--- src/rtl/cla_share_arb.sv ---
// Round-robin arbiter sharing one 32-bit carry-lookahead adder among four requesters.
// Build option: define CLA_OUT_REG_EN to insert a register stage behind the adder (+1 cycle latency).

module cla32 (
    input  logic [31:0] A,
    input  logic [31:0] B,
    output logic [31:0] S,
    output logic        Cout
);
    logic [31:0] p;
    logic [31:0] g;
    logic [7:0]  grp_p;
    logic [7:0]  grp_g;
    logic [8:0]  grp_c;

    assign p = A ^ B;
    assign g = A & B;

    // Eight 4-bit lookahead groups; group carries resolved by a second lookahead level below.
    generate
        for (genvar gi = 0; gi < 8; gi++) begin : g_grp
            logic [3:0] pp;
            logic [3:0] gg;
            logic [3:0] c;

            assign pp = p[4*gi +: 4];
            assign gg = g[4*gi +: 4];

            assign grp_p[gi] = &pp;
            assign grp_g[gi] = gg[3]
                             | (pp[3] & gg[2])
                             | (pp[3] & pp[2] & gg[1])
                             | (pp[3] & pp[2] & pp[1] & gg[0]);

            assign c[0] = grp_c[gi];
            assign c[1] = gg[0] | (pp[0] & grp_c[gi]);
            assign c[2] = gg[1] | (pp[1] & gg[0]) | (pp[1] & pp[0] & grp_c[gi]);
            assign c[3] = gg[2] | (pp[2] & gg[1]) | (pp[2] & pp[1] & gg[0])
                        | (pp[2] & pp[1] & pp[0] & grp_c[gi]);

            assign S[4*gi +: 4] = pp ^ c;
        end
    endgenerate

    always_comb begin
        grp_c[0] = 1'b0;
        for (int k = 0; k < 8; k++) begin
            grp_c[k+1] = grp_g[k] | (grp_p[k] & grp_c[k]);
        end
    end

    assign Cout = grp_c[8];
endmodule

module cla_share_arb #(
    parameter int SETTLE_CYC = 2
) (
    input  logic         clk,
    input  logic         rst_n,
    input  logic [3:0]   req,
    input  logic [127:0] op_a,
    input  logic [127:0] op_b,
    output logic [3:0]   gnt,
    output logic         rsp_valid,
    output logic [1:0]   rsp_id,
    output logic [31:0]  rsp_sum,
    output logic         rsp_cout,
    input  logic         rsp_ready,
    output logic         busy
);
    typedef enum logic [1:0] {
        IDLE   = 2'd0,
        SETTLE = 2'd1,
        RESP   = 2'd2
    } state_t;

    state_t      state_reg;
    logic [1:0]  last_reg;
    logic [1:0]  win_reg;
    logic [3:0]  cnt_reg;
    logic [31:0] a_reg;
    logic [31:0] b_reg;
    logic        rsp_valid_reg;
    logic [1:0]  rsp_id_reg;
    logic [31:0] rsp_sum_reg;
    logic        rsp_cout_reg;

    logic [1:0]  pick;
    logic        pick_vld;
    logic [31:0] add_s;
    logic        add_c;
    logic [31:0] cap_s;
    logic        cap_c;

    cla32 u_cla (
        .A    (a_reg),
        .B    (b_reg),
        .S    (add_s),
        .Cout (add_c)
    );

`ifdef CLA_OUT_REG_EN
    // The extra stage trails the operands by one cycle, so the settle count is stretched to match.
    localparam logic [3:0] CNT_LOAD = 4'(SETTLE_CYC + 1);

    logic [31:0] s_pipe_reg;
    logic        c_pipe_reg;

    always_ff @(posedge clk or negedge rst_n) begin
        if (!rst_n) begin
            s_pipe_reg <= '0;
            c_pipe_reg <= 1'b0;
        end else begin
            s_pipe_reg <= add_s;
            c_pipe_reg <= add_c;
        end
    end

    assign cap_s = s_pipe_reg;
    assign cap_c = c_pipe_reg;
`else
    localparam logic [3:0] CNT_LOAD = 4'(SETTLE_CYC);

    assign cap_s = add_s;
    assign cap_c = add_c;
`endif

    // Round-robin search starting one past the last served requester.
    always_comb begin
        logic [1:0] idx;
        pick     = 2'd0;
        pick_vld = 1'b0;
        idx      = 2'd0;
        for (int k = 1; k <= 4; k++) begin
            idx = last_reg + 2'(k);
            if (!pick_vld && req[idx]) begin
                pick     = idx;
                pick_vld = 1'b1;
            end
        end
    end

    // The grant is shown in the IDLE cycle whose closing edge commits it.
    assign gnt = (rst_n && (state_reg == IDLE) && pick_vld) ? (4'b0001 << pick) : 4'b0000;

    always_ff @(posedge clk or negedge rst_n) begin
        if (!rst_n) begin
            state_reg     <= IDLE;
            last_reg      <= 2'd3;
            win_reg       <= 2'd0;
            cnt_reg       <= '0;
            a_reg         <= '0;
            b_reg         <= '0;
            rsp_valid_reg <= 1'b0;
            rsp_id_reg    <= 2'd0;
            rsp_sum_reg   <= '0;
            rsp_cout_reg  <= 1'b0;
        end else begin
            case (state_reg)
                IDLE: begin
                    if (pick_vld) begin
                        win_reg   <= pick;
                        a_reg     <= op_a[32*pick +: 32];
                        b_reg     <= op_b[32*pick +: 32];
                        cnt_reg   <= CNT_LOAD;
                        state_reg <= SETTLE;
                    end
                end
                SETTLE: begin
                    cnt_reg <= cnt_reg - 4'd1;
                    if (cnt_reg <= 4'd1) begin
                        rsp_sum_reg   <= cap_s;
                        rsp_cout_reg  <= cap_c;
                        rsp_id_reg    <= win_reg;
                        rsp_valid_reg <= 1'b1;
                        cnt_reg       <= '0;
                        state_reg     <= RESP;
                    end
                end
                RESP: begin
                    if (rsp_ready) begin
                        rsp_valid_reg <= 1'b0;
                        last_reg      <= win_reg;
                        state_reg     <= IDLE;
                    end
                end
                default: begin
                    state_reg <= IDLE;
                end
            endcase
        end
    end

    assign rsp_valid = rsp_valid_reg;
    assign rsp_id    = rsp_id_reg;
    assign rsp_sum   = rsp_sum_reg;
    assign rsp_cout  = rsp_cout_reg;
    assign busy      = (state_reg != IDLE);
endmodule
--- config.mk ---
export PLATFORM = asap7
export DESIGN_NAME = cla_share_arb
export DESIGN_NICKNAME = d
export VERILOG_FILES = /design/src/rtl/cla_share_arb.sv
export SDC_FILE = /design/constraint.sdc
export NUM_CORES = 1
export LEC_CHECK = 0
export BUFFER_PORTS_ARGS = -buffer_cell BUFx4_ASAP7_75t_R
export CORE_UTILIZATION = 30
export CORNER = WC
export CTS_CLUSTER_DIAMETER = 15
export DETAILED_ROUTE_END_ITERATION = 10
export PLACE_DENSITY = 0.59
export SLEW_MARGIN = 25
export SYNTH_ARGS = -nofsm -noshare
export SYNTH_HDL_FRONTEND = slang
export SYNTH_HIERARCHICAL = 1
export SYNTH_MINIMUM_KEEP_SIZE = 0
export SYNTH_SLANG_ARGS = --single-unit
--- constraint.sdc ---
# times in ps, capacitances in fF
create_clock -name clk -period 1480 [get_ports clk]
set_input_delay 222 -clock clk [delete_from_list [all_inputs] [get_ports clk]]
set_output_delay 222 -clock clk [all_outputs]
set_load 0.5 [all_outputs]
==> results of run 1 <==
[routing by layer]
layer	up-vias	wire length [µm]
M7	-	0
M6	0	0
M5	2	183
M4	144	420
M3	651	1583
M2	5644	1489
M1	3788	-
[worst reg2reg max path: stages, from the launching register on]
cell and delay, ps:
DFFASRHQNx1 90, INVx1 29, AND2x2 43, FAx1 60
INVx1 32, MAJx2 50, OA211x2 55, OA211x2 52
OR3x1 63, AO21x1 50, MAJx2 50, MAJx2 48
FAx1 36, XNOR2x2 64, AND2x2 30, AO21x1 33
[through the flow]
step                setup WS [ps]  utilization
floorplan                   750.5            -
global placement            541.8       0.3947
detailed placement          536.6       0.3956
CTS                         535.6       0.4002
global route                607.2       0.4054
finish                      631.9       0.4054
[layout make-up]
type / count / area [µm²]
clock inverters: 4 / 0.3062
tie cells: 110 / 4.811
inverters: 129 / 5.642
flip-flops and latches: 110 / 41.70
repair buffers: 330 / 34.39
well taps: 146 / 4.257
clock buffers: 12 / 1.531
multi-input cells: 611 / 66.59
fillers: 2052 / 233.5
[synthesized netlist by cell type, drive strengths merged]
cell type | n | area, µm²
DFFASRHQN | 110 | 41.70
OR2 | 49 | 4.345
BUF | 69 | 5.701
XNOR2 | 15 | 2.420
NOR3 | 1 | 0.1604
AOI221 | 1 | 0.2041
OAI21 | 4 | 0.4666
AND4 | 3 | 0.3062
OA22 | 42 | 6.124
NOR2 | 4 | 0.3499
OAI22 | 1 | 0.1458
NAND3 | 2 | 0.3208
MAJ | 28 | 3.674
OA211 | 6 | 0.6998
AOI21 | 2 | 0.2333
OR4 | 1 | 0.1021
AO221 | 43 | 6.269
OA21 | 34 | 3.470
AO21 | 41 | 3.587
TIEHI | 1 | 0.04374
AND2 | 56 | 4.899
XOR2 | 37 | 5.934
FA | 9 | 1.837
AOI22 | 1 | 0.1458
AND3 | 141 | 12.33
NAND2 | 38 | 3.324
OR3 | 29 | 2.552
AO32 | 23 | 2.683
INV | 129 | 5.642
[how the worst max path moves through the flow]
stage,slack (ps),to,startpoint
after floorplan,751,rsp_sum[21],a_reg[0]
after global placement,542,gnt[0],req[3]
after detailed placement,537,gnt[0],req[3]
after CTS,536,gnt[0],req[3]
after global routing,607,gnt[2],last_reg[0]
final,632,gnt[2],req[1]
[report_power, final]
part	switching, mW	total, mW	internal, mW
Clock	0.0239	0.0402	0.0162
Combinational	0.202	0.466	0.262
Sequential	0.0174	0.142	0.125
Total	0.243	0.648	0.403
[cell families after synthesis]
| kind of cell | count (synthesis) |
|---|---|
| other | 1 |
| AO/OA/AOI/OAI | 198 |
| adder cells (fa/ha/maj) | 37 |
| XOR/XNOR | 52 |
| AND/OR/NAND/NOR | 324 |
| flip-flops | 110 |
| buffers and inverters | 198 |
==> impl_results.md, run 1 <==
* Gr usage total at 0.09099
* Global routing usage on M3 at 0.1629
* Top delay family on crit path: buffers and inverters
* First-pass GRT wire length at 5.416 mm
* Chip Height at 21.97 µm
* Compound-Gate Fraction of Synth Area at 0.2008
* Critical path arrival at 626 ps
* WHS Endpoint: rsp_valid
* Largest family of logic cells by synthesized area: simple AND/OR/NAND/NOR gates
* Fmax at 1.179 GHz
* Commonest non-fill, non-tap cell in the layout: BUFx4
* Grt peak-use layer: M2
* Slowest-stage cell, CP: OA21x2
* Cell count after placement at 1,424
* Hold Worst Slack at 82.68 ps
* 1st-iter DRT viols at 326
* FF-to-FF path depth at 15
* Yosys cell types at 34
* Post-route ant nets at 0
* CORE AREA at 392.7 µm²
* Critical Path RT at 1258 ps
* Hold_sp: rsp_valid
* Number of global-route vias before repair at 9,314
* Largest net degree at the start of global routing at 66
* Status: finished, final reports clean
* Post-CTS Hold Fix Bufs at 0
* Post-CTS setup buffer count at 0
* Final HPWL DP at 2.810 mm
* CP max FO at 17
* Final setup fails at 0
* Initial core utilization at 0.3047
* Dpl cell area at 155.4 µm²
* Synthesized area per cell at 0.1301 µm²
* Period utilization at 0.5731
* Adder-Cell Fraction of Synth Area at 0.04605
* Max-cap violations at 0
* CTS resizes at 0
* Worst r2r src: a_reg[0]
* Post-Route Setup TNS at 0 ps
* Worst-margin pin slew at 222.0 ps
* Crit path cell chain: BUFx4 -> INVx1 -> OA211x2 -> OA21x2 -> BUFx6f -> AND2x2 -> AND3x1 -> BUFx4
* CTS tree: done
* H-tree lvl count at 3
* Fin crit period at 848.1 ps
* Power, Total at 0.6483 mW
* Worst R2R End: rsp_sum[21]
* Peak supply drop at 1.084 mV
* Post-route DRC at 0
* Overflow after GRT at 0
* Sequential share of the synthesized area at 0.3484
* Total Nets Final at 1,573
* Pleak at 1674 nW
* Flop2flop setup slack at 699 ps
* M4 usage at 0.03801
* DRT Wirelength at 3.677 mm
* Most frequent cells in the layout: 311 x BUFx4, 141 x AND3x1, 129 x INVx1, 110 x DFFASRHQNx1, 110 x TIEHIx1
* Cell area power density at 4071 nW/µm²
* Path length in cells of the critical path at 8
* Die ar. at 482.8 µm²
* Kind of critical path: input pin to output port
* Crit path top cell by count: BUFx4
* CTS Buf Count at 9
* Clock sink count at 110
* Max-slew violation count at 0
* Clock slew at reported path FFs at 46 ps
* Startpoint Class: input pin
* Placer Congestion at 0.5602
* Die W at 21.97 µm
* CTS Buffer Depth at 2
* Share of cells above drive strength 1 at 0.4694
* Clock root buffer: BUFx4
* Largest stage delay on the critical path at 74 ps
* Io pins at 304
* Post-synthesis cell count at 920
* Clock Latency Late Sink at 105 ps
* Hold Path Class: flop to flop
* Worst setup EP type: output port
* Vias at 10,230
* I/O Buffers at 303
* Area grow syn2layout at 33.05%
* Synthesized area at 119.7 µm²
* RSZ-0062 raised after global routing: false
* Synth warn at 33
* Simple-Gate Fraction of Synth Area at 0.2398
* Slew margin rel. at 0.3061
* Post-synthesis xor/xnor area fraction at 0.06981
* Layout Skew at 9.395 ps
* M2 usage at 0.2158
* #FFs+latches synth at 110
* Post-DR wirelength/cell at 2.532 µm
* Hold Fails Final Rpt at 0
* N_diodes at 0
* Final Non-Filler Cells at 1,452
* Total iterations of the first detailed-routing run at 4
* Via density at 7.045
* Hold Crit Depth at 1
* WP buf/inv at 4
* FP Rows at 73
* Final Cell Area at 159.2 µm²
(Power assumes the default switching activity.)
==> run 2: changes to the inputs <==
Clock period 1480 ps to 874 ps, I/O delays scaled along.
==> run 2 against run 1 <==
Critical path depth increased by 7. Critical endpoint is now rsp_sum[21]. Worst hold slack got worse by 39 ps. Cell area decreased by 0.54%. Sequential share of layout area increased by 0.14 points. Flip-flop and latch count unchanged.
==> impl_results.md, run 2 (synthesis results as in run 1) <==
* Status: finished, final reports clean
* Hold Path Class: input pin to async pin
* CTS resizes at 0
* Grt peak-use layer: M2
* Post-CTS Hold Fix Bufs at 0
* Hold Worst Slack at 43.52 ps
* Share of cells above drive strength 1 at 0.4661
* FP Rows at 73
* Flop2flop setup slack at 112 ps
* Global routing usage on M3 at 0.1549
* Cell count after placement at 1,424
* DRT Wirelength at 3.584 mm
* CTS Buffer Depth at 2
* First-pass GRT wire length at 5.283 mm
* Cell area power density at 6931 nW/µm²
* Critical path arrival at 857 ps
* Top delay family on crit path: adder cells
* Final setup fails at 0
* Hold Fails Final Rpt at 0
* CTS tree: done
* CP max FO at 3
* Crit path cell chain: INVx1 -> AND2x2 -> FAx1 -> INVx1 -> MAJx2 -> OA211x2 -> OA211x2 -> OR3x1 -> AO21x1 -> MAJx2 -> MAJx2 -> FAx1 -> XNOR2x2 -> AND2x2 -> AO21x1
* Slew margin rel. at 0.3011
* Initial core utilization at 0.3047
* Chip Height at 21.97 µm
* Largest stage delay on the critical path at 89 ps
* Multi-input gate area at 66.59 µm²
* Worst setup EP type: flop
* Kind of critical path: flop to flop
* CTS Buf Count at 9
* M2 usage at 0.2125
* H-tree lvl count at 3
* Max-cap violations at 0
* Clock slew at reported path FFs at 47 ps
* Power, Total at 1.098 mW
* CORE AREA at 392.7 µm²
* RSZ-0062 raised after global routing: false
* Overflow after GRT at 0
* Peak supply drop at 1.758 mV
* Total iterations of the first detailed-routing run at 4
* Total Nets Final at 1,565
* Crit path top cell by count: MAJx2
* Largest net degree at the start of global routing at 89
* Post-route DRC at 0
* Most frequent cells in the layout: 311 x BUFx4, 141 x AND3x1, 129 x INVx1, 110 x DFFASRHQNx1, 110 x TIEHIx1
* Post-CTS setup buffer count at 0
* Pleak at 1653 nW
* Post-Route Setup TNS at 0 ps
* Clock root buffer: BUFx4
* I/O Buffers at 303
* Vias at 9,935
* Placer Congestion at 0.5687
* 1st-iter DRT viols at 289
* Layout Skew at 7.808 ps
* Number of global-route vias before repair at 9,108
* Post-route ant nets at 0
* Fin crit period at 762.2 ps
* Critical Path RT at 968 ps
* Final Non-Filler Cells at 1,444
* WP buf/inv at 2
* N_diodes at 0
* Fmax at 1.312 GHz
* Gr usage total at 0.08789
* Fillers at 1,996
* Die ar. at 482.8 µm²
* Io pins at 304
* Die W at 21.97 µm
* Commonest non-fill, non-tap cell in the layout: BUFx4
* Via density at 6.880
* Final HPWL DP at 2.782 mm
* Slowest-stage cell, CP: DFFASRHQNx1
* Area grow syn2layout at 32.33%
* Worst-margin pin slew at 223.7 ps
* Clock Latency Late Sink at 100 ps
* Post-DR wirelength/cell at 2.482 µm
* Startpoint Class: flop
* M4 usage at 0.04002
* Clock sink count at 110
* Max-slew violation count at 0
* Period utilization at 0.8721
* FF+latch area at 41.70 µm²
run 2: power breakdown:
| group | switching (mW) | leakage, nW | internal [mW] |
|---|---|---|---|
| logic | 0.344 | 1340 | 0.444 |
| clock network | 0.0380 | 35.0 | 0.0318 |
| registers | 0.0276 | 274 | 0.211 |
| total | 0.409 | 1650 | 0.686 |
run 2: final timing paths:
path,depth (start not counted),from,end
min reg2reg,1,rsp_valid,rsp_valid
min,1,rst_n,b_reg[17]
min in group clk,3,rsp_ready,state_reg[1]
max in group asynchronous,2,rst_n,last_reg[0]
max,15,b_reg[0],rsp_sum[21]
max reg2reg,15,b_reg[0],rsp_sum[21]
run 2: cell type report:
type / instances / share of cell area
well taps: 146 / 0.02688
flip-flops and latches: 110 / 0.2633
clock inverters: 1 / 0.0006444
repair buffers: 322 / 0.2107
tie cells: 110 / 0.03038
clock buffers: 15 / 0.01197
inverters: 129 / 0.03563
multi-input cells: 611 / 0.4205
run 2: metal layers:
| layer | vias up | routed length (µm) |
|---|---|---|
| M1 | 3771 | - |
| M2 | 5429 | 1486 |
| M3 | 589 | 1511 |
| M4 | 146 | 425 |
| M5 | 0 | 161 |
| M6 | 0 | 0 |
| M7 | - | 0 |
run 2: per-stage QoR:
step / util / cell area [µm²] / worst slack (ps)
floorplan: - / 124.4 / 144.5
detailed placement: 0.3955 / 155.3 / 114.2
global placement: 0.3950 / 155.1 / 119.0
CTS: 0.4006 / 157.3 / 106.0
global route: 0.4032 / 158.4 / 90.09
finish: 0.4032 / 158.4 / 111.8
==> run 3: changes to the inputs <==
Settings changed: CTS_CLUSTER_SIZE set to 25, SLEW_MARGIN 25 to 10, SYNTH_HIERARCHICAL 1 to unset, SYNTH_MINIMUM_KEEP_SIZE 0 to unset.
==> run 3 against run 2 <==
Sequential power up 12%. Via count is 2.9% lower. Count of clock-buffer cells in the layout decreased by 6. Total power fell by 9.5%. Die area is 1.6% lower. Utilization down 0.34 points. Clock skew rose by 5.4 ps. Clock power fell by 10%. Area after synthesis shrank 1.8%. Sequential share of layout area rose by 0.44 points. Critical path type is now flop to output port.
==> impl_results.md, run 3 <==
* Placer Congestion at 0.5656
* 1st-iter DRT viols at 260
* Clock sink count at 110
* Area grow syn2layout at 32.54%
* RSZ-0062 raised after global routing: false
* Hold Path Class: input pin to async pin
* Clock root buffer: BUFx4
* CTS Buf Count at 9
* M4 wire length at 339 µm
* Compound-Gate Fraction of Synth Area at 0.2851
* Worst setup EP type: output port
* Synthesized area per cell at 0.1373 µm²
* Gr usage total at 0.08563
* Period utilization at 0.8610
* Overflow after GRT at 0
* Max-slew violation count at 0
* Clock power share at 0.063
* Largest family of logic cells by synthesized area: compound AO/OA/AOI/OAI gates
* Via density at 7.017
* Clock Latency Late Sink at 107 ps
* Post-synthesis xor/xnor area fraction at 0.06687
* CTS resizes at 0
* Io pins at 304
* Kind of critical path: flop to output port
* Layout Skew at 13.26 ps
* Commonest cells in the netlist: 135 x AO21x1, 110 x DFFASRHQNx1, 89 x AND2x2
* CTS Buffer Depth at 2
* Hold Fails Final Rpt at 0
* Synth warn at 1
* Adder-Cell Fraction of Synth Area at 0.03573
* CORE AREA at 389.5 µm²
* Final setup fails at 0
* Post-synth top area cell: DFFASRHQNx1
* Post-DR wirelength/cell at 2.493 µm
* Clock slew at reported path FFs at 59 ps
* Synth async-reset ratio at 1.000
* DRT M2 WL at 1.349 mm
* Initial core utilization at 0.3017
* Number of global-route vias before repair at 9,076
* Commonest non-fill, non-tap cell in the layout: BUFx4
* Post-Route Setup TNS at 0 ps
* Pleak at 1594 nW
* Sequential share of the synthesized area at 0.3548
* Post-synthesis cell count at 856
* Simple-Gate Fraction of Synth Area at 0.1887
* #FFs+latches synth at 110
* Die W at 21.79 µm
* Synth top area cells: DFFASRHQNx1 35%, AO21x1 10%, AO222x2 8.9%, AND2x2 6.6%, NOR2x1 4.3%
* Total iterations of the first detailed-routing run at 3
* Fmax at 1.329 GHz
* Sw Ratio at 0.3946
* Vias at 9,648
* Int Pwr at 0.6001 mW
* P_sw at 0.3921 mW
* Fin crit period at 752.5 ps
* Multi-input gate area at 67.75 µm²
* H-tree lvl count at 3
* Critical Path RT at 743 ps
* Chip Height at 21.79 µm
* Synthesized area at 117.5 µm²
* Most frequent cells in the layout: 311 x BUFx4, 134 x AO21x1, 110 x DFFASRHQNx1, 110 x TIEHIx1, 89 x AND2x2
* Post-CTS Hold Fix Bufs at 0
* N_diodes at 0
* I/O Buffers at 303
* CP max FO at 22
* M3 routed WL at 1.461 mm
* Post-route ant nets at 0
* Final HPWL DP at 2.741 mm
* Total Nets Final at 1,496
* Largest net degree at the start of global routing at 66
* Post-CTS setup buffer count at 0
* Yosys top cell area share at 0.3548
* Yosys cell types at 39
* Most frequent cell after synthesis: AO21x1
* FF+latch area at 41.70 µm²
* Max-cap violations at 0
* First-pass GRT wire length at 5.102 mm
* Peak supply drop at 1.630 mV
* Main flop type after synthesis: DFFASRHQNx1
* Fillers at 1,933
* DRT Wirelength at 3.428 mm
* CTS tree: done
* Power, Total at 0.9939 mW
* Die ar. at 474.9 µm²
* Worst-margin pin slew at 267.7 ps
* Critical path arrival at 621 ps
* Startpoint Class: flop
* Status: finished, final reports clean
* Combinational group share of total power at 0.669
* Share of cells above drive strength 1 at 0.5142
* FP Rows at 73
* Cell area power density at 6380 nW/µm²
* Post-route DRC at 0
* Sequential share of power at 0.268
* Slew margin rel. at 0.1633
## run 3: cell types whose count changed in the layout (fill, tap and decap cells not counted), sizes merged, moves of 11 or more
cell / previous run / this run
OA22: 42 / 6
AND3: 141 / 17
AO221: 43 / 5
NOR2: 4 / 58
AO222: 0 / 60
AND2: 56 / 89
AO21: 41 / 135
XOR2: 37 / 26
OR2: 49 / 23
BUF: 337 / 322
AO32: 23 / 1
INV: 130 / 71
OR3: 29 / 14
## run 3: cell families after synthesis
logic type / Yosys count
other cells: 1
flops: 110
fa+ha+maj: 27
simple gates: 247
compound gates: 289
xor+xnor: 49
buf+inv: 133
## run 3: worst paths after layout
check | startpoint | to | slack [ps] | cells after the start
max | last_reg[1] | gnt[3] | 121 | 6
min | rst_n | a_reg[6] | 41 | 1
max reg2reg | a_reg[0] | rsp_sum[27] | 133 | 14
min reg2reg | rsp_valid | rsp_valid | 83 | 1
max in group asynchronous | rst_n | a_reg[13] | 606 | 2
min in group clk | rsp_ready | state_reg[1] | 57 | 3
## run 3: power by group through the flow
stage	combinational [mW]	clock, mW	sequential (mW)
final	0.665	0.0627	0.267
after global routing	0.701	0.0677	0.271
after CTS	0.671	0.0643	0.266
after detailed placement	0.670	0	0.270
after global placement	0.667	0	0.270
after floorplan	0.569	0	0.251
## run 3: layer usage
metal / global-route usage / part of all wire
M4: 0.03599 / 0.099
M2: 0.1964 / 0.39
M3: 0.1496 / 0.43
M5: 0.04375 / 0.081
M6: 0 / 0
M7: 0 / 0
## run 3: layout make-up
type,count,share of cell area
tie cells,110,0.03089
multi-input cells,612,0.4349
clock inverters,7,0.009921
clock buffers,9,0.005897
repair buffers,313,0.2042
flip-flops and latches,110,0.2677
inverters,68,0.01909
well taps,146,0.02733
## run 3: metrics by stage
stage / utilization / hold WS [ps] / worst slack (ps) / cells / area (µm²)
after global routing: 0.3999 / 40.50 / 96.70 / 1375 / 155.8
after floorplan: - / 80.37 / 180.4 / 965 / 122.3
after CTS: 0.3999 / 42.52 / 120.1 / 1375 / 155.8
after detailed placement: 0.3936 / 83.24 / 147.5 / 1359 / 153.3
final: 0.3999 / 41.47 / 121.5 / 1375 / 155.8
after global placement: 0.3936 / 84.24 / 151.8 / 1359 / 153.3
## run 3: critical path, stage by stage, from the launching register on
cell and delay, ps:
DFFASRHQNx1 117, INVx1 30, OA211x2 67, NOR3x1 94
AND2x2 112, AND3x1 54, BUFx4 38
